This run uses the IHP SG13G2 PDK with a modified .lib file. The gates' delay, capacitance and power values were changed, so the results differ from those of the original IHP SG13G2. The other PDK files (.lef, .gds, wire RC) are unchanged.

===== config.mk =====
export PLATFORM = ihp-sg13g2
export DESIGN_NAME = i2s_out
export DESIGN_NICKNAME = d
export VERILOG_FILES = /design/src/rtl/sound_pkg.sv /design/src/rtl/frac_ce_gen.sv /design/src/rtl/i2s_out.sv
export SDC_FILE = /design/constraint.sdc
export NUM_CORES = 1
export LEC_CHECK = 0
export BUFFER_PORTS_ARGS = -buffer_cell sg13g2_buf_2
export CAP_MARGIN = 40
export CORE_ASPECT_RATIO = 0.5
export CORE_UTILIZATION = 45
export CTS_CLUSTER_DIAMETER = 40
export DETAILED_ROUTE_END_ITERATION = 6
export GPL_TIMING_DRIVEN = 0
export LIB_FILES = /design/modified/sg13g2_stdcell_typ_1p20V_25C.lib
export SLEW_MARGIN = 25
export SYNTH_ARGS = -nofsm -noshare
export SYNTH_HDL_FRONTEND = slang
export SYNTH_HIERARCHICAL = 1
export SYNTH_SLANG_ARGS = --single-unit

===== constraint.sdc =====
create_clock -name clk -period 3.3 [get_ports clk]
set_clock_uncertainty 0.2 [all_clocks]
set_input_delay 0.495 -clock clk [delete_from_list [all_inputs] [get_ports clk]]
set_output_delay 0.495 -clock clk [all_outputs]
set_load 0.05 [all_outputs]

===== src/rtl/sound_pkg.sv =====
// Shared constants and types for the sound mixer and its I2S output stage.
// Latency: none, declarations only.
// Backpressure: none, declarations only.
package sound_pkg;

    localparam int SLOT_BITS    = 32;
    localparam int FRAME_BITS   = 64;
    localparam int BCLK_PER_FS  = 64;
    localparam int TICKS_PER_FS = 128;

    // Mixer -> i2s_out sample type
    typedef logic signed [15:0] sample16_t;

    // Accumulator step for a clock enable at TICKS_PER_FS * sample_rate
    function automatic logic [27:0] tick_increment(input int sample_rate);
        return 28'(TICKS_PER_FS * sample_rate);
    endfunction

endpackage


===== src/rtl/frac_ce_gen.sv =====
// Fractional clock-enable generator: ce averages increment/clock_rate per clk.
// Latency: ce registered, one clk after the accumulator crosses clock_rate.
// Backpressure: none; stalls (no ce, state held) while clock_rate < 2*increment or is 0.
module frac_ce_gen (
    input  logic        clk,
    input  logic        reset,
    input  logic [27:0] clock_rate,
    input  logic [27:0] increment,
    output logic        ce
);

    logic [27:0] acc;
    logic [28:0] sum;
    logic [28:0] min_rate;
    logic        run;

    // Next accumulator value and the rate guard that keeps ce at or below clk/2
    always_comb begin
        sum      = {1'b0, acc} + {1'b0, increment};
        min_rate = {increment, 1'b0};
        run      = (clock_rate != 28'd0) && ({1'b0, clock_rate} >= min_rate);
    end

    // Accumulate; on overflow past clock_rate wrap and emit a single-cycle ce
    always_ff @(posedge clk) begin
        if (reset) begin
            acc <= '0;
            ce  <= 1'b0;
        end else begin
            ce <= 1'b0;
            if (run) begin
                if (sum >= {1'b0, clock_rate}) begin
                    acc <= 28'(sum - {1'b0, clock_rate});
                    ce  <= 1'b1;
                end else begin
                    acc <= sum[27:0];
                end
            end
        end
    end

endmodule


===== src/rtl/i2s_out.sv =====
// I2S serialiser: 64-bit stereo frame (two 32-bit slots) with BCLK from a fractional ce.
// Latency: pair latched at frame start, MSB out 1 BCLK later (0 with I2S_OUT_LEFT_JUSTIFIED_EN).
// Backpressure: none; inputs sampled only at frame start, all outputs frozen while no ticks.
module i2s_out
    import sound_pkg::*;
#(
    parameter int SAMPLE_RATE = 48000,
    parameter int SAMPLE_W    = 16
) (
    input  logic                       clk,
    input  logic                       reset,
    input  logic [27:0]                clock_rate,
    input  logic signed [SAMPLE_W-1:0] sample_l,
    input  logic signed [SAMPLE_W-1:0] sample_r,
    output logic                       i2s_bclk,
    output logic                       i2s_lrck,
    output logic                       i2s_data,
    output logic                       sample_strobe
);

    localparam logic [27:0] INCR = tick_increment(SAMPLE_RATE);
    localparam logic [5:0]  SW   = 6'(SAMPLE_W);

    logic                       tick;
    logic                       fall;
    logic                       wrap;
    logic [5:0]                 bit_cnt;
    logic [5:0]                 next_cnt;
    logic [5:0]                 k6;
    logic [5:0]                 idx;
    logic                       in_slot;
    logic                       data_bit;
    logic [31:0]                w;
    logic signed [SAMPLE_W-1:0] hold_l;
    logic signed [SAMPLE_W-1:0] hold_r;

    frac_ce_gen u_tick (
        .clk        (clk),
        .reset      (reset),
        .clock_rate (clock_rate),
        .increment  (INCR),
        .ce         (tick)
    );

    // Next bit position and the serial bit it carries; at frame start the left
    // word comes straight from the input since it is being latched this clk
    always_comb begin
        next_cnt = bit_cnt + 6'd1;
        fall     = tick & i2s_bclk;
        wrap     = (next_cnt == 6'd0);
        k6       = {1'b0, next_cnt[4:0]};
        w        = '0;
        if (next_cnt[5]) begin
            w[SAMPLE_W-1:0] = hold_r;
        end else begin
            w[SAMPLE_W-1:0] = wrap ? sample_l : hold_l;
        end
`ifdef I2S_OUT_LEFT_JUSTIFIED_EN
        in_slot = (k6 < SW);
        idx     = SW - 6'd1 - k6;
`else
        in_slot = (k6 >= 6'd1) && (k6 <= SW);
        idx     = SW - k6;
`endif
        data_bit = in_slot ? w[idx[4:0]] : 1'b0;
    end

    // Toggle BCLK per tick; on falling ticks advance the bit, update lrck/data
    // and latch the next pair at the frame boundary
    always_ff @(posedge clk) begin
        if (reset) begin
            i2s_bclk      <= 1'b0;
            i2s_lrck      <= 1'b0;
            i2s_data      <= 1'b0;
            sample_strobe <= 1'b0;
            bit_cnt       <= 6'd63;
            hold_l        <= '0;
            hold_r        <= '0;
        end else begin
            sample_strobe <= 1'b0;
            if (tick) begin
                i2s_bclk <= ~i2s_bclk;
            end
            if (fall) begin
                bit_cnt  <= next_cnt;
                i2s_lrck <= next_cnt[5];
                i2s_data <= data_bit;
                if (wrap) begin
                    hold_l        <= sample_l;
                    hold_r        <= sample_r;
                    sample_strobe <= 1'b1;
                end
            end
        end
    end

endmodule


===== ihp-sg13g2_excerpts/config.mk =====
# Some lines of ihp-sg13g2/config.mk
# A value set with ?= is a default, which the design's own settings replace.
export DONT_USE_CELLS += \
sg13g2_lgcp_1 \
sg13g2_sighold \
sg13g2_slgcp_1 \
sg13g2_dfrbp_2
export IO_PLACER_V ?= Metal2
export IO_PLACER_H ?= Metal3
export CORE_MARGIN ?= 17.5
export PLACE_DENSITY ?= 0.65
export MIN_ROUTING_LAYER    ?= Metal2
export MAX_ROUTING_LAYER    ?= Metal5

===== ihp-sg13g2_excerpts/tech.lef =====
# Some lines of ihp-sg13g2/lef/sg13g2_tech.lef
LAYER Metal2
  TYPE ROUTING ;
  DIRECTION VERTICAL ;
  PITCH 0.48 ;
  WIDTH 0.20 ;
END Metal2
LAYER Metal3
  TYPE ROUTING ;
  DIRECTION HORIZONTAL ;
  PITCH 0.42 ;
  WIDTH 0.20 ;
END Metal3
LAYER Metal4
  TYPE ROUTING ;
  DIRECTION VERTICAL ;
  PITCH 0.48 ;
  WIDTH 0.20 ;
END Metal4
LAYER Metal5
  TYPE ROUTING ;
  DIRECTION HORIZONTAL ;
  PITCH 0.42 ;
  WIDTH 0.20 ;
END Metal5
# Some lines of ihp-sg13g2/lef/sg13g2_stdcell.lef
SITE CoreSite
  CLASS CORE ;
  SIZE 0.48 BY 3.78 ;
END CoreSite

===== ihp-sg13g2_excerpts/setRC.tcl =====
# Some lines of ihp-sg13g2/setRC.tcl
# Resistance in kohm and capacitance in pF, per um of wire. Final timing uses extracted values instead.
set_layer_rc -layer Metal2 -resistance 2.53519E-03 -capacitance 1.69121E-04
set_layer_rc -layer Metal3 -resistance 1.54329E-03 -capacitance 1.82832E-04
set_layer_rc -layer Metal4 -resistance 6.31424E-04 -capacitance 1.66454E-04
set_layer_rc -layer Metal5 -resistance 6.84051E-04 -capacitance 8.57431E-05
set_wire_rc -signal -resistance 2.07259E-03 -capacitance 1.73072E-04
set_wire_rc -clock -resistance 2.48603E-03 -capacitance 1.44812E-04

===== ihp-sg13g2_excerpts/modified/cells.lib =====
/* Modified .lib (not the original IHP SG13G2 values) */
/* An excerpt, not the whole library; the values are the modified ones that the flow read. Cells:
   for some kinds of gate, the type with the most instances after synthesis of run 1. It also covers
   part of the worst setup path after layout of run 1. Delay tables are given for some arcs of that
   path, cut to the rows and columns near its slews and loads. Where several tables fit an arc's
   edges, the slowest sets its delay; tables that set no delay on this path are left out. The other
   tables are samples, cut to their first index points. Other cells, attributes and tables are
   omitted. */
/* /design/modified/sg13g2_stdcell_typ_1p20V_25C.lib (modified) */
library (sg13g2_stdcell_typ_1p20V_25C) {
  delay_model : table_lookup;
  capacitive_load_unit (1,pf);
  leakage_power_unit : "1pW";
  time_unit : "1ns";
  voltage_unit : "1V";
  input_threshold_pct_fall : 50;
  input_threshold_pct_rise : 50;
  nom_voltage : 1.2;
  output_threshold_pct_fall : 50;
  output_threshold_pct_rise : 50;
  slew_lower_threshold_pct_fall : 20;
  slew_lower_threshold_pct_rise : 20;
  slew_upper_threshold_pct_fall : 80;
  slew_upper_threshold_pct_rise : 80;
  power_lut_template (POWER_7x7ds1) {
    variable_1 : input_transition_time;
    variable_2 : total_output_net_capacitance;
  }
  lu_table_template (TIMING_DELAY_7x7ds1) {
    variable_1 : input_net_transition;
    variable_2 : total_output_net_capacitance;
  }
  power_lut_template (passive_POWER_7x1ds1) {
    variable_1 : input_transition_time;
  }
  cell (sg13g2_a21oi_1) {
    area : 9.072;
    cell_leakage_power : 149.965;
    pin (Y) {
      direction : "output";
      function : "!((A1*A2)+B1)";
      internal_power () {
        related_pin : "B1";
        rise_power (POWER_7x7ds1) {
          index_1 ("0.0186, 0.0966");
          index_2 ("0.001, 0.0234, 0.039");
          values ( \
            "0.00233707, 0.00280336, 0.00276035", \
            "0.00227512, 0.00254401, 0.00259406" \
          );
        }
      }
    }
    pin (A1) {
      direction : "input";
      capacitance : 0.0029235;
    }
    pin (A2) {
      direction : "input";
      capacitance : 0.00295801;
    }
    pin (B1) {
      direction : "input";
      capacitance : 0.00279194;
    }
  }
  cell (sg13g2_a221oi_1) {
    area : 14.5152;
    pin (Y) {
      direction : "output";
      function : "!((A1*A2)+(B1*B2)+C1)";
      timing () {
        related_pin : "B1";
        timing_sense : negative_unate;
        timing_type : combinational;
        when : "(A1 * !A2 * B2 * !C1)";
        cell_rise (TIMING_DELAY_7x7ds1) {
          index_1 ("0.0186, 0.0966, 0.174");
          index_2 ("0.0234, 0.039");
          values ( \
            "0.216249, 0.316665", \
            "0.237944, 0.338794", \
            "0.256899, 0.358004" \
          );
        }
      }
    }
    pin (A1) {
      direction : "input";
      capacitance : 0.00287755;
    }
    pin (A2) {
      direction : "input";
      capacitance : 0.0029124;
    }
    pin (B1) {
      direction : "input";
      capacitance : 0.00283679;
    }
    pin (B2) {
      direction : "input";
      capacitance : 0.00292997;
    }
    pin (C1) {
      direction : "input";
      capacitance : 0.00277022;
    }
  }
  cell (sg13g2_and3_1) {
    area : 12.7008;
    cell_leakage_power : 173.061;
    pin (X) {
      direction : "output";
      function : "(A*B*C)";
    }
    pin (A) {
      direction : "input";
      capacitance : 0.00294144;
    }
    pin (B) {
      direction : "input";
      capacitance : 0.00291672;
    }
    pin (C) {
      direction : "input";
      capacitance : 0.00292608;
    }
  }
  cell (sg13g2_and4_1) {
    area : 14.5152;
    pin (X) {
      direction : "output";
      function : "(A*B*C*D)";
      timing () {
        related_pin : "A";
        timing_sense : positive_unate;
        timing_type : combinational;
        cell_rise (TIMING_DELAY_7x7ds1) {
          index_1 ("0.0966, 0.174");
          index_2 ("0.001, 0.0234, 0.039");
          values ( \
            "0.0776844, 0.122803, 0.147366", \
            "0.0909495, 0.136563, 0.16129" \
          );
        }
      }
    }
    pin (A) {
      direction : "input";
      capacitance : 0.00274893;
    }
    pin (B) {
      direction : "input";
      capacitance : 0.00289512;
    }
    pin (C) {
      direction : "input";
      capacitance : 0.00288978;
    }
    pin (D) {
      direction : "input";
      capacitance : 0.00289901;
    }
  }
  cell (sg13g2_buf_1) {
    area : 7.2576;
    cell_leakage_power : 97.079;
    pin (X) {
      direction : "output";
      function : "A";
    }
    pin (A) {
      direction : "input";
      capacitance : 0.0024671;
    }
  }
  cell (sg13g2_buf_2) {
    area : 9.072;
    pin (X) {
      direction : "output";
      function : "A";
      timing () {
        related_pin : "A";
        timing_sense : positive_unate;
        timing_type : combinational;
        cell_fall (TIMING_DELAY_7x7ds1) {
          index_1 ("0.0186, 0.0966, 0.174");
          index_2 ("0.001, 0.0468");
          values ( \
            "0.0415124, 0.0833462", \
            "0.0661835, 0.108901", \
            "0.0824038, 0.126417" \
          );
        }
      }
    }
    pin (A) {
      direction : "input";
      capacitance : 0.00285499;
    }
  }
  cell (sg13g2_dfrbpq_1) {
    area : 48.9888;
    cell_leakage_power : 423.728;
    pin (Q) {
      direction : "output";
      function : "IQ";
      timing () {
        related_pin : "CLK";
        timing_sense : non_unate;
        timing_type : rising_edge;
        cell_rise (TIMING_DELAY_7x7ds1) {
          index_1 ("0.0186, 0.0966");
          index_2 ("0.001, 0.0234, 0.039");
          values ( \
            "0.103166, 0.146227, 0.174816", \
            "0.127963, 0.171403, 0.200068" \
          );
        }
      }
    }
    pin (CLK) {
      direction : "input";
      capacitance : 0.00229883;
      internal_power () {
        rise_power (passive_POWER_7x1ds1) {
          index_1 ("0.0186, 0.0966, 0.174");
          values ( \
            "0.0112677, 0.0108737, 0.0109006" \
          );
        }
      }
    }
    pin (D) {
      direction : "input";
      capacitance : 0.00117828;
    }
    pin (RESET_B) {
      direction : "input";
      capacitance : 0.00422193;
    }
    ff (IQ,IQN) {
      clear : "RESET_B'";
      clocked_on : "CLK";
      next_state : "D";
    }
  }
  cell (sg13g2_inv_1) {
    area : 5.4432;
    cell_leakage_power : 90.0946;
    pin (Y) {
      direction : "output";
      function : "!(A)";
      timing () {
        related_pin : "A";
        timing_sense : negative_unate;
        timing_type : combinational;
        cell_rise (TIMING_DELAY_7x7ds1) {
          index_1 ("0.0186, 0.0966, 0.174");
          index_2 ("0.001, 0.0234");
          values ( \
            "0.0172743, 0.0713134", \
            "0.0334601, 0.106998", \
            "0.0415458, 0.135265" \
          );
        }
      }
    }
    pin (A) {
      direction : "input";
      capacitance : 0.00272408;
    }
  }
  cell (sg13g2_mux2_1) {
    area : 18.144;
    cell_leakage_power : 209.388;
    pin (X) {
      direction : "output";
      function : "(!S*A0)+(S*A1)";
      timing () {
        related_pin : "A0";
        timing_sense : positive_unate;
        timing_type : combinational;
        cell_rise (TIMING_DELAY_7x7ds1) {
          index_1 ("0.0186, 0.0966");
          index_2 ("0.001, 0.0234");
          values ( \
            "0.0544337, 0.103091", \
            "0.0789026, 0.127789" \
          );
        }
      }
    }
    pin (A0) {
      direction : "input";
      capacitance : 0.00258591;
    }
    pin (A1) {
      direction : "input";
      capacitance : 0.00268269;
    }
    pin (S) {
      direction : "input";
      capacitance : 0.00469679;
    }
  }
  cell (sg13g2_nand2_1) {
    area : 7.2576;
    cell_leakage_power : 100.745;
    pin (Y) {
      direction : "output";
      function : "!(A*B)";
      internal_power () {
        related_pin : "B";
        rise_power (POWER_7x7ds1) {
          index_1 ("0.0186, 0.0966, 0.174");
          index_2 ("0.001, 0.0234, 0.039");
          values ( \
            "0.00214833, 0.00231082, 0.00228364", \
            "0.00198032, 0.00216089, 0.00216662", \
            "0.00210844, 0.00209298, 0.00213385" \
          );
        }
      }
    }
    pin (A) {
      direction : "input";
      capacitance : 0.00251076;
    }
    pin (B) {
      direction : "input";
      capacitance : 0.00259096;
    }
  }
  cell (sg13g2_nand4_1) {
    area : 10.8864;
    pin (Y) {
      direction : "output";
      function : "!(A*B*C*D)";
      timing () {
        related_pin : "C";
        timing_sense : negative_unate;
        timing_type : combinational;
        cell_fall (TIMING_DELAY_7x7ds1) {
          index_1 ("0.0186, 0.0966");
          index_2 ("0.001, 0.0234, 0.039");
          values ( \
            "0.0467219, 0.151697, 0.223976", \
            "0.0618556, 0.16939, 0.241915" \
          );
        }
      }
    }
    pin (A) {
      direction : "input";
      capacitance : 0.0024978;
    }
    pin (B) {
      direction : "input";
      capacitance : 0.002619;
    }
    pin (C) {
      direction : "input";
      capacitance : 0.00263529;
    }
    pin (D) {
      direction : "input";
      capacitance : 0.00260943;
    }
  }
  cell (sg13g2_nor2_1) {
    area : 7.2576;
    cell_leakage_power : 78.7773;
    pin (Y) {
      direction : "output";
      function : "!(A+B)";
    }
    pin (A) {
      direction : "input";
      capacitance : 0.003588;
    }
    pin (B) {
      direction : "input";
      capacitance : 0.00344449;
    }
  }
  cell (sg13g2_nor4_1) {
    area : 10.8864;
    pin (Y) {
      direction : "output";
      function : "!(A+B+C+D)";
      timing () {
        related_pin : "B";
        timing_sense : negative_unate;
        timing_type : combinational;
        cell_rise (TIMING_DELAY_7x7ds1) {
          index_1 ("0.0186, 0.0966");
          index_2 ("0.001, 0.0234, 0.039");
          values ( \
            "0.0721325, 0.24558, 0.364688", \
            "0.0884227, 0.26267, 0.382166" \
          );
        }
      }
    }
    pin (A) {
      direction : "input";
      capacitance : 0.00352436;
    }
    pin (B) {
      direction : "input";
      capacitance : 0.00354354;
    }
    pin (C) {
      direction : "input";
      capacitance : 0.00350735;
    }
    pin (D) {
      direction : "input";
      capacitance : 0.00334246;
    }
  }
  cell (sg13g2_o21ai_1) {
    area : 9.072;
    cell_leakage_power : 101.312;
    pin (Y) {
      direction : "output";
      function : "!((A1+A2)*B1)";
      timing () {
        related_pin : "A2";
        timing_sense : negative_unate;
        timing_type : combinational;
        cell_rise (TIMING_DELAY_7x7ds1) {
          index_1 ("0.0186, 0.0966");
          index_2 ("0.001, 0.0234");
          values ( \
            "0.0409387, 0.151455", \
            "0.0615282, 0.176394" \
          );
        }
      }
    }
    pin (A1) {
      direction : "input";
      capacitance : 0.00262981;
    }
    pin (A2) {
      direction : "input";
      capacitance : 0.00260567;
    }
    pin (B1) {
      direction : "input";
      capacitance : 0.00250351;
    }
  }
  cell (sg13g2_or2_1) {
    area : 9.072;
    cell_leakage_power : 186.13;
    pin (X) {
      direction : "output";
      function : "(A+B)";
    }
    pin (A) {
      direction : "input";
      capacitance : 0.00291312;
    }
    pin (B) {
      direction : "input";
      capacitance : 0.0027106;
    }
  }
  cell (sg13g2_or4_1) {
    area : 14.5152;
    pin (X) {
      direction : "output";
      function : "(A+B+C+D)";
      timing () {
        related_pin : "B";
        timing_sense : positive_unate;
        timing_type : combinational;
        cell_rise (TIMING_DELAY_7x7ds1) {
          index_1 ("0.0186, 0.0966, 0.174, 0.3294");
          index_2 ("0.001, 0.0234");
          values ( \
            "0.0407295, 0.082372", \
            "0.0659556, 0.107814", \
            "0.0832406, 0.125826", \
            "0.10839, 0.15257" \
          );
        }
      }
    }
    pin (A) {
      direction : "input";
      capacitance : 0.00305366;
    }
    pin (B) {
      direction : "input";
      capacitance : 0.00294664;
    }
    pin (C) {
      direction : "input";
      capacitance : 0.00290798;
    }
    pin (D) {
      direction : "input";
      capacitance : 0.0028111;
    }
  }
  cell (sg13g2_tiehi) {
    area : 7.2576;
    cell_leakage_power : 94.6477;
    pin (L_HI) {
      direction : "output";
      function : "1";
    }
  }
  cell (sg13g2_xnor2_1) {
    area : 14.5152;
    cell_leakage_power : 163.604;
    pin (Y) {
      direction : "output";
      function : "!(A^B)";
      timing () {
        related_pin : "A";
        timing_sense : non_unate;
        timing_type : combinational;
        cell_rise (TIMING_DELAY_7x7ds1) {
          index_1 ("0.0186, 0.0966");
          index_2 ("0.001, 0.0234, 0.039");
          values ( \
            "0.0299179, 0.102528, 0.151991", \
            "0.0450658, 0.120221, 0.169883" \
          );
        }
      }
    }
    pin (A) {
      direction : "input";
      capacitance : 0.00607153;
    }
    pin (B) {
      direction : "input";
      capacitance : 0.00549537;
    }
  }
}

(results with the modified .lib)
Use of the excerpt's cells after synthesis of run 1:

Instances and area
* nand2_1: number 157, total area 1139.4 um^2
* a21oi_1: number 120, total area 1088.6 um^2
* nor2_1: number 98, total area 711.2 um^2
* o21ai_1: number 87, total area 789.3 um^2
* dfrbpq_1: number 71, total area 3478.2 um^2
* buf_1: number 61, total area 442.7 um^2
* xnor2_1: number 52, total area 754.8 um^2
* inv_1: number 48, total area 261.3 um^2
* or2_1: number 39, total area 353.8 um^2
* a221oi_1: number 28, total area 406.4 um^2
* and3_1: number 27, total area 342.9 um^2
* nor4_1: number 27, total area 293.9 um^2
* nand4_1: number 19, total area 206.8 um^2
* buf_2: number 19, total area 172.4 um^2
* and4_1: number 10, total area 145.2 um^2
* mux2_1: number 9, total area 163.3 um^2
* or4_1: number 7, total area 101.6 um^2
* tiehi: number 2, total area 14.5 um^2
* types not in the excerpt (22): number 323, total area 3816.7 um^2
* all cells: number 1204, total area 14683.2 um^2

Slew, load and delay along the final worst setup path of run 1:

Loads are pin plus wire capacitance. Wire resistance can move a delay away from a plain table lookup.

* kind: in2reg
* arrival at the input port: 0.4950 ns

Arcs
* buf_2: pins A to X, edges fall to fall, wire delay to the input 0.0000 ns, slew at the input 0.0001 ns, fanout 4, load 0.0174 pF, cell delay 0.0504 ns, output arrival 0.5454 ns
* inv_1: pins A to Y, edges fall to rise, wire delay to the input 0.0002 ns, slew at the input 0.0258 ns, fanout 4, load 0.0152 pF, cell delay 0.0540 ns, output arrival 0.5996 ns
* a22oi_1: pins A1 to Y, edges rise to fall, wire delay to the input 0.0001 ns, slew at the input 0.0574 ns, fanout 1, load 0.0044 pF, cell delay 0.0549 ns, output arrival 0.6546 ns
* a221oi_1: pins B1 to Y, edges fall to rise, wire delay to the input 0.0000 ns, slew at the input 0.0414 ns, fanout 4, load 0.0236 pF, cell delay 0.2234 ns, output arrival 0.8781 ns
* a22oi_1: pins A2 to Y, edges rise to fall, wire delay to the input 0.0004 ns, slew at the input 0.2534 ns, fanout 3, load 0.0109 pF, cell delay 0.1242 ns, output arrival 1.0026 ns
* o21ai_1: pins A2 to Y, edges fall to rise, wire delay to the input 0.0001 ns, slew at the input 0.0811 ns, fanout 3, load 0.0127 pF, cell delay 0.1168 ns, output arrival 1.1195 ns
* and4_1: pins A to X, edges rise to rise, wire delay to the input 0.0001 ns, slew at the input 0.1110 ns, fanout 4, load 0.0168 pF, cell delay 0.1118 ns, output arrival 1.2314 ns
* or4_1: pins B to X, edges rise to rise, wire delay to the input 0.0003 ns, slew at the input 0.0494 ns, fanout 1, load 0.0036 pF, cell delay 0.0554 ns, output arrival 1.2871 ns
* and4_1: pins C to X, edges rise to rise, wire delay to the input 0.0000 ns, slew at the input 0.0176 ns, fanout 3, load 0.0176 pF, cell delay 0.1061 ns, output arrival 1.3932 ns
* o21ai_1: pins A1 to Y, edges rise to fall, wire delay to the input 0.0004 ns, slew at the input 0.0512 ns, fanout 1, load 0.0071 pF, cell delay 0.0590 ns, output arrival 1.4526 ns
* a221oi_1: pins B1 to Y, edges fall to rise, wire delay to the input 0.0001 ns, slew at the input 0.0431 ns, fanout 4, load 0.0244 pF, cell delay 0.2291 ns, output arrival 1.6818 ns
* nand2b_1: pins A_N to Y, edges rise to rise, wire delay to the input 0.0006 ns, slew at the input 0.2608 ns, fanout 2, load 0.0184 pF, cell delay 0.1035 ns, output arrival 1.7859 ns
* a22oi_1: pins A2 to Y, edges rise to fall, wire delay to the input 0.0004 ns, slew at the input 0.0519 ns, fanout 3, load 0.0142 pF, cell delay 0.0870 ns, output arrival 1.8733 ns
* nor4_1: pins B to Y, edges fall to rise, wire delay to the input 0.0001 ns, slew at the input 0.0926 ns, fanout 1, load 0.0061 pF, cell delay 0.1271 ns, output arrival 2.0006 ns
* or4_1: pins B to X, edges rise to rise, wire delay to the input 0.0001 ns, slew at the input 0.1043 ns, fanout 2, load 0.0084 pF, cell delay 0.0815 ns, output arrival 2.0822 ns
* nand4_1: pins C to Y, edges rise to fall, wire delay to the input 0.0001 ns, slew at the input 0.0286 ns, fanout 3, load 0.0138 pF, cell delay 0.1086 ns, output arrival 2.1909 ns
* a21o_1: pins A1 to X, edges fall to fall, wire delay to the input 0.0002 ns, slew at the input 0.1077 ns, fanout 3, load 0.0139 pF, cell delay 0.1181 ns, output arrival 2.3092 ns
* a21o_1: pins A1 to X, edges fall to fall, wire delay to the input 0.0002 ns, slew at the input 0.0428 ns, fanout 1, load 0.0035 pF, cell delay 0.0792 ns, output arrival 2.3886 ns
* o21ai_1: pins A2 to Y, edges fall to rise, wire delay to the input 0.0000 ns, slew at the input 0.0209 ns, fanout 1, load 0.0048 pF, cell delay 0.0602 ns, output arrival 2.4488 ns
* buf_4: pins A to X, edges rise to rise, wire delay to the input 0.0000 ns, slew at the input 0.0576 ns, fanout 6, load 0.0372 pF, cell delay 0.0824 ns, output arrival 2.5312 ns
* buf_2: pins A to X, edges rise to rise, wire delay to the input 0.0004 ns, slew at the input 0.0360 ns, fanout 3, load 0.0149 pF, cell delay 0.0583 ns, output arrival 2.5900 ns
* buf_1: pins A to X, edges rise to rise, wire delay to the input 0.0002 ns, slew at the input 0.0280 ns, fanout 8, load 0.0705 pF, cell delay 0.1695 ns, output arrival 2.7597 ns
* and3_1: pins B to X, edges rise to rise, wire delay to the input 0.0005 ns, slew at the input 0.1976 ns, fanout 1, load 0.0054 pF, cell delay 0.0935 ns, output arrival 2.8537 ns
* nor3_1: pins C to Y, edges rise to fall, wire delay to the input 0.0000 ns, slew at the input 0.0235 ns, fanout 1, load 0.0054 pF, cell delay 0.0229 ns, output arrival 2.8767 ns
* nor3_1: pins C to Y, edges fall to rise, wire delay to the input 0.0001 ns, slew at the input 0.0393 ns, fanout 1, load 0.0083 pF, cell delay 0.0829 ns, output arrival 2.9596 ns

* data arrival time: 2.9598 ns
* data required time: 3.2070 ns
* path slack: 0.2472 ns

(results with the modified .lib)
==> impl_metrics.yaml, run 1 <==
placed_design:
  gp_congestion: 0.4581
  io_buffers: 51
  dp_slack_ps: 93.99
  hpwl_um: 27120
final_layout:
  n_fill_cell: 1895
  area_delta_synth_final_pct: 20.42
  fin_util_pct: 55.62
  layout-drive-gt1-share_pct: 8.541
  final_nets: 1542
  antennaDiodeCount: 0
die:
  start_util_pct: 46.19
  die_w_um: 290.5
  taps: 0
  top_level_ports: 66
  core-area_sq_mm: 0.03179
  die-area_sq_mm: 0.04727
  die_h_um: 162.7
  row_count: 33
timing:
  fmax_ghz: 0.3276
  setup_viol: 0
  maxSlewViolCount: 0
  holdWs_ps: -2.766
  timing.final.crit_share_pct: 92.51
  setup_ws_ps: 247.2
  worst_pin_slew_ps: 284.7
  grt_setup_unrepaired: "no"
  hold_viol_final: 1
  drv_fanout: 1
  layout_min_cycle_time_ps: 3053
  slew_headroom_pct: 88.64
  setup_tns_ps: 0
clocking:
  cts_resized: 0
  clockBufferDepth: 2
  h-tree-depth: 4
  postCtsHoldBufs: 25
  path_clk_slew_ps: 20
  numCtsBuffers: 17
  clk_latency_ps: 210
  tritoncts: "built"
  cts-root-buf: "buf_8"
  cts_setup_buffers: 0
  clock_sinks: 71
yosys:
  yosysWarnings: 4
  synthMuxAreaShare_pct: 2.805
  yosys-top-cells-count: "nand2_1, a21oi_1, nor2_1"
  yosysTopAreaCell: "dfrbpq_1"
  synth-seq-cells: 71
  synthXorXnorAreaFrac_pct: 7.118
  avgSynthCellArea_sq_um: 12.20
  yosys-top-cells-area: "dfrbpq_1, nand2_1, a21oi_1, o21ai_1, xnor2_1"
  synth_comb_area_leader: "simple AND/OR/NAND/NOR gates"
  synthCells: 1204
  synth_compound_area_share_pct: 19.40
  synth_top_cell_area_share_pct: 23.69
  seq_area_frac_synth_pct: 23.69
  synth_most_common_cell: "nand2_1"
  syn_area_sq_mm: 0.01468
  synth_cell_types: 40
  synthFlopType: "dfrbpq_1"
  synth-simple-area-share_pct: 37.27
detailed_routing:
  dr.pass1.iters: 5
  ant_nets: 0
  drt_iter0_drc: 697
  drc: 0
  postRouteWirelength_um: 34670
  vias: 9094
  wire_per_inst_um: 23.32
  viasPerCell: 6.116
worst_setup_path:
  cp_data_required_time_ps: 3210
  critPathArrivalTime_ps: 2960
  critPathCaptureType: "register"
  crit_type: "input port to register"
  crit_path_max_fanout: 8
  startpoint_type: "input port"
pwr:
  clockPowerShare_pct: 27.5
  swShare_pct: 32.39
  ir_worst_vdd_mv: 3.548
  p_per_area_mw_per_mm2: 185.1
  power_frac_comb_pct: 33.8
  p_leak_uw: 1.422
  net-switching-power_uw: 1060
  internal_power_uw: 2211
  pwr-share-seq_pct: 38.7
run_status:
  status: "finished, violations left"
  violations: "hold timing, fanout limit"
global_route:
  antenna_found_initial: 0
  grt_first_pass_wirelength_um: 55200
  grt_pass1_vias: 8700
  grt.total_usage_pct: 9.755
  gr-total-overflow: 0
  grt_max_degree: 17
min_path:
  min_path_type: "register to register"
job:
  drv_cap: 0
-- layout make-up --
| class | instances | area [sq um] | area share [%] |
|---|---|---|---|
| tie cells | 140 | 1016 | 5.746 |
| flip-flops and latches | 71 | 3478 | 19.67 |
| repair buffers | 120 | 1190 | 6.731 |
| multi-input cells | 976 | 9778 | 55.29 |
| clock buffers | 26 | 814.7 | 4.607 |
| inverters | 48 | 261.3 | 1.478 |
| plain buffers | 106 | 1145 | 6.474 |
-- worst paths after layout --
kind / to / from / cells past startpoint / slack (ps)
max: u_tick/acc[7]$_SDFFE_PP0P_ / clock_rate[1] / 25 / 250
min: hold_l[11]$_SDFFE_PP0P_ / hold_l[11]$_SDFFE_PP0P_ / 2 / -3
max reg2reg: u_tick/acc[7]$_SDFFE_PP0P_ / u_tick/acc[1]$_SDFFE_PP0P_ / 26 / 290
min reg2reg: hold_l[11]$_SDFFE_PP0P_ / hold_l[11]$_SDFFE_PP0P_ / 2 / -3
-- metal layers --
layer,vias up,global-route usage (%),routed length (um)
Metal5,-,0,61
Metal4,11,0.05614,1467
Metal3,336,15.10,14910
Metal2,4071,25.05,18230
Metal1,4676,-,-
-- power groups by stage --
stage          Sequential [uW]  Clock [uW]  Combinational [uW]
6_report                  1270         901                1110
5_1_grt                   1270         967                1230
4_1_cts                   1270         924                1060
3_5_place_dp              1270           0                1050
3_3_place_gp              1270           0                1000
2_1_floorplan             1270           0                 831
-- worst max-delay path: stages --
cell and delay [ps]:
buf_2 50, inv_1 50, a22oi_1 50, a221oi_1 220, a22oi_1 120, o21ai_1 120, and4_1 110, or4_1 60
and4_1 110, o21ai_1 60, a221oi_1 230, nand2b_1 100, a22oi_1 90, nor4_1 130, or4_1 80, nand4_1 110
a21o_1 120, a21o_1 80, o21ai_1 60, buf_4 80, buf_2 60, buf_1 170, and3_1 90, nor3_1 20
nor3_1 80
-- registers in the layout, indices dropped and copies added, names as in the netlist --
| register | cells |
|---|---|
| u_tick/acc | 28 |
| hold_l | 16 |
| hold_r | 16 |
| bit_cnt | 6 |
| i2s_bclk | 1 |
| i2s_data | 1 |
| i2s_lrck | 1 |
| sample_strobe | 1 |
| u_tick/ce | 1 |
-- kinds of logic after synthesis --
logic type / Yosys count
simple gates: 606
xor+xnor: 72
flops: 71
other cells: 3
buf+inv: 154
compound gates: 282
mux: 16
-- stage by stage --
| step | instance area [sq um] | total power (uW) | hold WS, ps | instances |
|---|---|---|---|---|
| 6_report | 17680 | 3273 | -2.766 | 1487 |
| 3_5_place_dp | 16460 | 2327 | -21.32 | 1436 |
| 5_1_grt | 17680 | 3466 | 13.03 | 1487 |
| 3_3_place_gp | 16140 | 2274 | -19.20 | 1392 |
| 4_1_cts | 17680 | 3251 | 2.768 | 1487 |
| 2_1_floorplan | 15680 | 2098 | -25.19 | 1341 |
-- cell usage in the layout (no fill, tap or decap), types with 29 or more instances in the layout --
cell type  synthesis  routed
nand3_1           45      45
tielo              1      52
dfrbpq_1          71      71
a21oi_1          120     120
or2_1             39      39
nor3_1            66      66
buf_1             61     114
nand2b_1          29      29
tiehi              2      88
nand2_1          157     157
inv_1             48      48
nor2_1            98      98
o21ai_1           87      87
buf_2             19      70
xnor2_1           52      52
(Power assumes the default switching activity.)
==> run 2: changes to the inputs <==
--- a/config.mk
+++ b/config.mk
@@ -7,12 +7,15 @@
 export LEC_CHECK = 0
 export BUFFER_PORTS_ARGS = -buffer_cell sg13g2_buf_2
 export CAP_MARGIN = 40
+export CELL_PAD_IN_SITES_DETAIL_PLACEMENT = 1
+export CELL_PAD_IN_SITES_GLOBAL_PLACEMENT = 1
 export CORE_ASPECT_RATIO = 0.5
 export CORE_UTILIZATION = 45
 export CTS_CLUSTER_DIAMETER = 40
 export DETAILED_ROUTE_END_ITERATION = 6
 export GPL_TIMING_DRIVEN = 0
 export LIB_FILES = /design/modified/sg13g2_stdcell_typ_1p20V_25C.lib
+export PLACE_DENSITY_LB_ADDON = 0.1
 export SLEW_MARGIN = 25
 export SYNTH_ARGS = -nofsm -noshare
 export SYNTH_HDL_FRONTEND = slang
(results with the modified .lib)
==> run 2 against run 1 <==
Critical path depth up 1. Largest cell class unchanged. Non-clock buffer count down 4. Combinational power up 4%. The run ends with fanout limit unresolved. Wire length up 15%. Clock power down 1%. Clock-buffer cell count unchanged. Register-to-register slack better by 20 ps.
==> impl_metrics.yaml, run 2 (synthesis results as in run 1) <==
pwr:
  net-switching-power_uw: 1095
  pwr-share-seq_pct: 38.3
  clockPowerShare_pct: 27.0
  swShare_pct: 33.08
  p_leak_uw: 1.178
  p_per_area_mw_per_mm2: 188.1
  internal_power_uw: 2214
  ir_worst_vdd_mv: 4.333
  power.total_uw: 3310
  power_frac_comb_pct: 34.8
timing:
  slew_headroom_pct: 85.25
  fmax_ghz: 0.3261
  setup_viol: 0
  timing.final.crit_share_pct: 92.92
  holdWs_ps: 0.06828
  worst_pin_slew_ps: 369.8
  setup_tns_ps: 0
  drv_fanout: 1
  grt_setup_unrepaired: "no"
  maxSlewViolCount: 0
  hold_viol_final: 0
  layout_min_cycle_time_ps: 3066
clocking:
  tritoncts: "built"
  clockBufferDepth: 2
  path_clk_slew_ps: 20
  h-tree-depth: 4
  cts-root-buf: "buf_8"
  clock_sinks: 71
  clk_latency_ps: 200
  cts_resized: 0
  numCtsBuffers: 17
placed_design:
  placed_area_sq_mm: 0.01646
  dp_cells: 1436
  gp_congestion: 0.4604
  hpwl_um: 31020
  io_buffers: 51
run_status:
  status: "finished, violations left"
  violations: "fanout limit"
final_layout:
  layout-drive-gt1-share_pct: 8.631
  multiInputGateArea_sq_mm: 0.009778
  register_area_sq_mm: 0.003478
  finalNonFillerCells: 1483
  most-common-layout-cells: "nand2_1, a21oi_1, buf_1, nor2_1, tiehi"
  largest_reg_flops: 28
  antennaDiodeCount: 0
  final_cell_area_sq_mm: 0.01760
  top_regs: "u_tick/acc x28, hold_l x16, hold_r x16"
  n_fill_cell: 2419
  final_common_cell: "nand2_1"
  area_delta_synth_final_pct: 19.87
  final_nets: 1538
  regMostFlops: "u_tick/acc"
min_path:
  hp-start: "hold_l[2]$_SDFFE_PP0P_"
  hold_end: "hold_l[2]$_SDFFE_PP0P_"
  min_path_type: "register to register"
  min_path_cells: 2
die:
  row_count: 33
  core-area_sq_mm: 0.03179
  die_h_um: 162.7
  start_util_pct: 46.19
  die_w_um: 290.5
  top_level_ports: 66
  taps: 0
  die-area_sq_mm: 0.04727
detailed_routing:
  drt_iter0_drc: 566
  ant_nets: 0
  viasPerCell: 6.232
  drc: 0
  dr.pass1.iters: 5
  wire_per_inst_um: 26.83
  vias: 9242
  postRouteWirelength_um: 39790
worst_setup_path:
  crit_path_max_fanout: 8
  r2r_cells: 27
  r2r_end: "u_tick/acc[9]$_SDFFE_PP0P_"
  timing.rr.start: "u_tick/acc[1]$_SDFFE_PP0P_"
  reg2reg_slack_ps: 310
  critPathArrivalTime_ps: 2990
  critPathCaptureType: "register"
  crit_slowest_cell: "a221oi_1"
  cp_data_required_time_ps: 3220
  startpoint_type: "input port"
  crit_type: "input port to register"
  cp_slowest_stage_delay_ps: 230
global_route:
  grt_max_degree: 17
  antenna_found_initial: 0
  grt_first_pass_wirelength_um: 63010
  gr-total-overflow: 0
  grt_pass1_vias: 9493
  grt.total_usage_pct: 11.18
job:
  drv_cap: 0
==> run 2: what timing repair did <==
item                       4_1_cts  5_1_grt
hold endpoints to repair        19        0
hold buffers                    19        0
setup buffers                    0        2
setup endpoints to repair        0       11
==> run 2: cell type report <==
| cell class | instances | share of cell area [%] |
|---|---|---|
| clock buffers | 26 | 4.628 |
| repair buffers | 116 | 6.298 |
| inverters | 48 | 1.484 |
| flip-flops and latches | 71 | 19.76 |
| multi-input cells | 976 | 55.55 |
| plain buffers | 106 | 6.505 |
| tie cells | 140 | 5.773 |
==> run 2: routing by layer <==
| layer | track usage, % | up-vias | routed length [um] |
|---|---|---|---|
| Metal1 | - | 4674 | - |
| Metal2 | 29.36 | 4310 | 21680 |
| Metal3 | 16.54 | 258 | 16510 |
| Metal4 | 0.4304 | 0 | 1599 |
| Metal5 | 0 | - | 0 |
==> run 2: how the worst max path moves through the flow <==
stage,slack (ps),start,to
2_1_floorplan,690,clock_rate[1],u_tick/acc[24]$_SDFFE_PP0P_
3_3_place_gp,180,clock_rate[0],u_tick/acc[7]$_SDFFE_PP0P_
3_5_place_dp,-40,clock_rate[0],u_tick/acc[7]$_SDFFE_PP0P_
4_1_cts,160,clock_rate[0],u_tick/acc[9]$_SDFFE_PP0P_
5_1_grt,80,clock_rate[0],u_tick/acc[23]$_SDFFE_PP0P_
6_report,230,clock_rate[1],u_tick/acc[9]$_SDFFE_PP0P_
==> run 2: stage by stage <==
| step | setup slack [ps] | utilization, % |
|---|---|---|
| 4_1_cts | 159.2 | 55.31 |
| 3_3_place_gp | 184.6 | 50.77 |
| 5_1_grt | 83.18 | 55.36 |
| 6_report | 233.6 | 55.36 |
| 3_5_place_dp | -42.16 | 51.77 |
| 2_1_floorplan | 693.1 | - |
==> run 2: critical path: cells and delay by family <==
kind	cells	cell delay (ps)
buffers and inverters	6	520
AND/OR/NAND/NOR	9	780
AO/OA/AOI/OAI	11	1190
==> run 2: power groups by stage <==
stage,sequential (uW),clock (uW),combinational (uW)
2_1_floorplan,1270,0,831
6_report,1270,892,1150
3_5_place_dp,1270,0,1090
5_1_grt,1270,948,1280
4_1_cts,1270,909,1100
3_3_place_gp,1270,0,1010
==> run 3: changes to the inputs <==
--- a/config.mk
+++ b/config.mk
@@ -5,6 +5,7 @@
 export SDC_FILE = /design/constraint.sdc
 export NUM_CORES = 1
 export LEC_CHECK = 0
+export ABC_AREA = 1
 export BUFFER_PORTS_ARGS = -buffer_cell sg13g2_buf_2
 export CAP_MARGIN = 40
 export CELL_PAD_IN_SITES_DETAIL_PLACEMENT = 1
(results with the modified .lib)
==> run 3 against run 2 <==
The flow still finishes with violations (fanout limit). Clock-buffer cell count unchanged. First-iteration DRC count decreased by 20%. Hold slack improved by 0.63 ps. Global-route usage decreased by 1.0 points. Power increased by 7.2%. Utilization increased by 2.5 points. Synthesized cell count decreased by 6.1%. Synthesized area decreased by 15%. Clock power about the same. Wire length decreased by 20%. Flip-flop and latch count unchanged. Maximum frequency increased by 30%.
==> impl_metrics.yaml, run 3 <==
pwr:
  p_per_area_mw_per_mm2: 230.2
  p_leak_uw: 0.8597
  ir_worst_vdd_mv: 6.070
worst_setup_path:
  path_common_cell: "nand2_1"
  crit_path_max_fanout: 8
  crit_type: "input port to register"
  cp_slowest_stage_delay_ps: 160
  endpoint: "u_tick/acc[10]$_SDFFE_PP0P_"
  r2r_end: "u_tick/acc[10]$_SDFFE_PP0P_"
  r2r_cells: 42
  crit_slowest_cell: "buf_1"
  reg2reg_slack_ps: 1020
  cp-startpoint: "clock_rate[1]"
  cp_data_required_time_ps: 3220
  timing.rr.start: "u_tick/acc[1]$_SDFFE_PP0P_"
  critPathCaptureType: "register"
  critPathArrivalTime_ps: 2280
  startpoint_type: "input port"
final_layout:
  final_cell_area_sq_mm: 0.01541
  area_delta_synth_final_pct: 23.58
  multiInputGateArea_sq_mm: 0.007679
  top_regs: "u_tick/acc x28, hold_l x16, hold_r x16"
  largest_reg_flops: 28
  most-common-layout-cells: "nand2_1, inv_1, nand3_1, tiehi, tielo"
  final_common_cell: "nand2_1"
  register_area_sq_mm: 0.003478
  antennaDiodeCount: 0
  finalNonFillerCells: 1424
  regMostFlops: "u_tick/acc"
  final_nets: 1479
  layout-drive-gt1-share_pct: 12.50
  n_fill_cell: 2182
yosys:
  synth_top_cell_area_share_pct: 27.89
  synth-seq-cells: 71
  synth_cell_types: 33
  syn_area_sq_mm: 0.01247
  yosys-top-cells-area: "dfrbpq_1, nand2_1, nand3_1, inv_1, nand2_2"
  avgSynthCellArea_sq_um: 11.04
  yosysWarnings: 4
  yosys-top-cells-count: "nand2_1, inv_1, nand3_1"
  synthFlopType: "dfrbpq_1"
  synthCells: 1130
  synth_most_common_cell: "nand2_1"
  yosysTopAreaCell: "dfrbpq_1"
  seq_area_frac_synth_pct: 27.89
timing:
  layout_min_cycle_time_ps: 2353
  grt_setup_unrepaired: "no"
  drv_fanout: 1
  hold_viol_final: 0
  fmax_ghz: 0.4249
  setup_ws_ps: 946.7
  maxSlewViolCount: 0
  timing.final.crit_share_pct: 71.31
  slew_headroom_pct: 91.10
  setup_viol: 0
  setup_tns_ps: 0
  worst_pin_slew_ps: 223.1
detailed_routing:
  wire_per_inst_um: 22.30
  dr_wl_metal4_um: 882
  ant_nets: 0
  postRouteWirelength_um: 31760
  drc: 0
  drt_iter0_drc: 455
  wl_metal2_um: 18330
  vias: 7581
  dr.pass1.iters: 5
  viasPerCell: 5.324
  route.metal3.wl_um: 12540
global_route:
  grt_max_degree: 17
  gr-total-overflow: 0
  grt_pass1_vias: 7730
  antenna_found_initial: 0
  grt.total_usage_pct: 10.17
  grt_first_pass_wirelength_um: 50100
job:
  drv_cap: 0
clocking:
  clk_latency_ps: 200
  numCtsBuffers: 17
  path_clk_slew_ps: 20
  h-tree-depth: 4
  cts-root-buf: "buf_8"
  cts_setup_buffers: 0
  clock_sinks: 71
  clockBufferDepth: 2
  tritoncts: "built"
  cts_resized: 0
placed_design:
  gp_congestion: 0.4870
  dp_slack_ps: 785.8
  dp_cells: 1391
  placed_area_sq_mm: 0.01448
  io_buffers: 65
  hpwl_um: 25400
die:
  die-area_sq_mm: 0.04130
  core-area_sq_mm: 0.02662
  taps: 0
  die_w_um: 270.4
  top_level_ports: 66
  die_h_um: 152.7
  row_count: 30
  start_util_pct: 46.85
run_status:
  status: "finished, violations left"
  violations: "fanout limit"
min_path:
  min_path_type: "register to register"
  min_path_cells: 2
==> run 3: timing repair <==
action	4_1_cts	5_1_grt
endpoints found under the hold margin	7	0
setup endpoints to repair	0	0
hold buffers	7	0
==> run 3: final cells by class <==
type	instances	share of cell area [%]
Buffer	27	1.837
Clock buffer	26	5.286
Inverter	182	6.546
Multi-Input combinational cell	847	49.82
Sequential cell	71	22.57
Tie cell	169	7.959
Timing Repair Buffer	102	5.981
==> run 3: how the worst min path moves through the flow <==
stage | start | to | slack (ps)
after detailed placement | hold_l[8]$_SDFFE_PP0P_ | hold_l[8]$_SDFFE_PP0P_ | -20
final | hold_r[10]$_SDFFE_PP0P_ | hold_r[10]$_SDFFE_PP0P_ | 0.7
after global routing | hold_r[5]$_SDFFE_PP0P_ | hold_r[5]$_SDFFE_PP0P_ | 20
after global placement | hold_l[9]$_SDFFE_PP0P_ | hold_l[9]$_SDFFE_PP0P_ | -20
after floorplan | hold_l[3]$_SDFFE_PP0P_ | hold_l[3]$_SDFFE_PP0P_ | -30
after CTS | hold_r[5]$_SDFFE_PP0P_ | hold_r[5]$_SDFFE_PP0P_ | 1
==> run 3: where the power goes <==
group          internal [uW]  switching (uW)
clock                    540             354
combinational            548             789
sequential              1280            39.4
total                   2360            1180
==> run 3: metrics by stage <==
| step | total power, uW | hold WS [ps] | utilization [%] |
|---|---|---|---|
| after global routing | 3775 | 17.24 | 57.90 |
| after detailed placement | 2616 | -19.39 | 54.41 |
| after floorplan | 2323 | -32.26 | - |
| after global placement | 2532 | -23.33 | 53.59 |
| final | 3547 | 0.6936 | 57.90 |
| after CTS | 3537 | 1.320 | 57.90 |
==> run 3: per-layer routing <==
metal | up-vias | share of wire [%] | global-route usage, %
Metal4 | 0 | 2.8 | 0
Metal3 | 161 | 39 | 14.66
Metal1 | 4026 | - | -
Metal2 | 3394 | 58 | 27.34
Metal5 | - | 0 | 0
==> run 3: logic make-up (layout without fill, tap and decap cells) <==
kind of cell	after synthesis	in the layout	synth area share, %
xor gates and xnor gates	60	60	6.984
and+or+nand+nor	665	665	44.90
buffers and inverters	209	337	10.36
DFF	71	71	27.89
other	3	169	0.1746
AOI/OAI and AO/OA	122	122	9.683
==> run 3: worst max-delay path: cells and delay by family <==
family / cells / cell delay [ps]
buffers and inverters: 6 / 460
and+or+nand+nor: 34 / 1290
AOI/OAI and AO/OA: 1 / 50
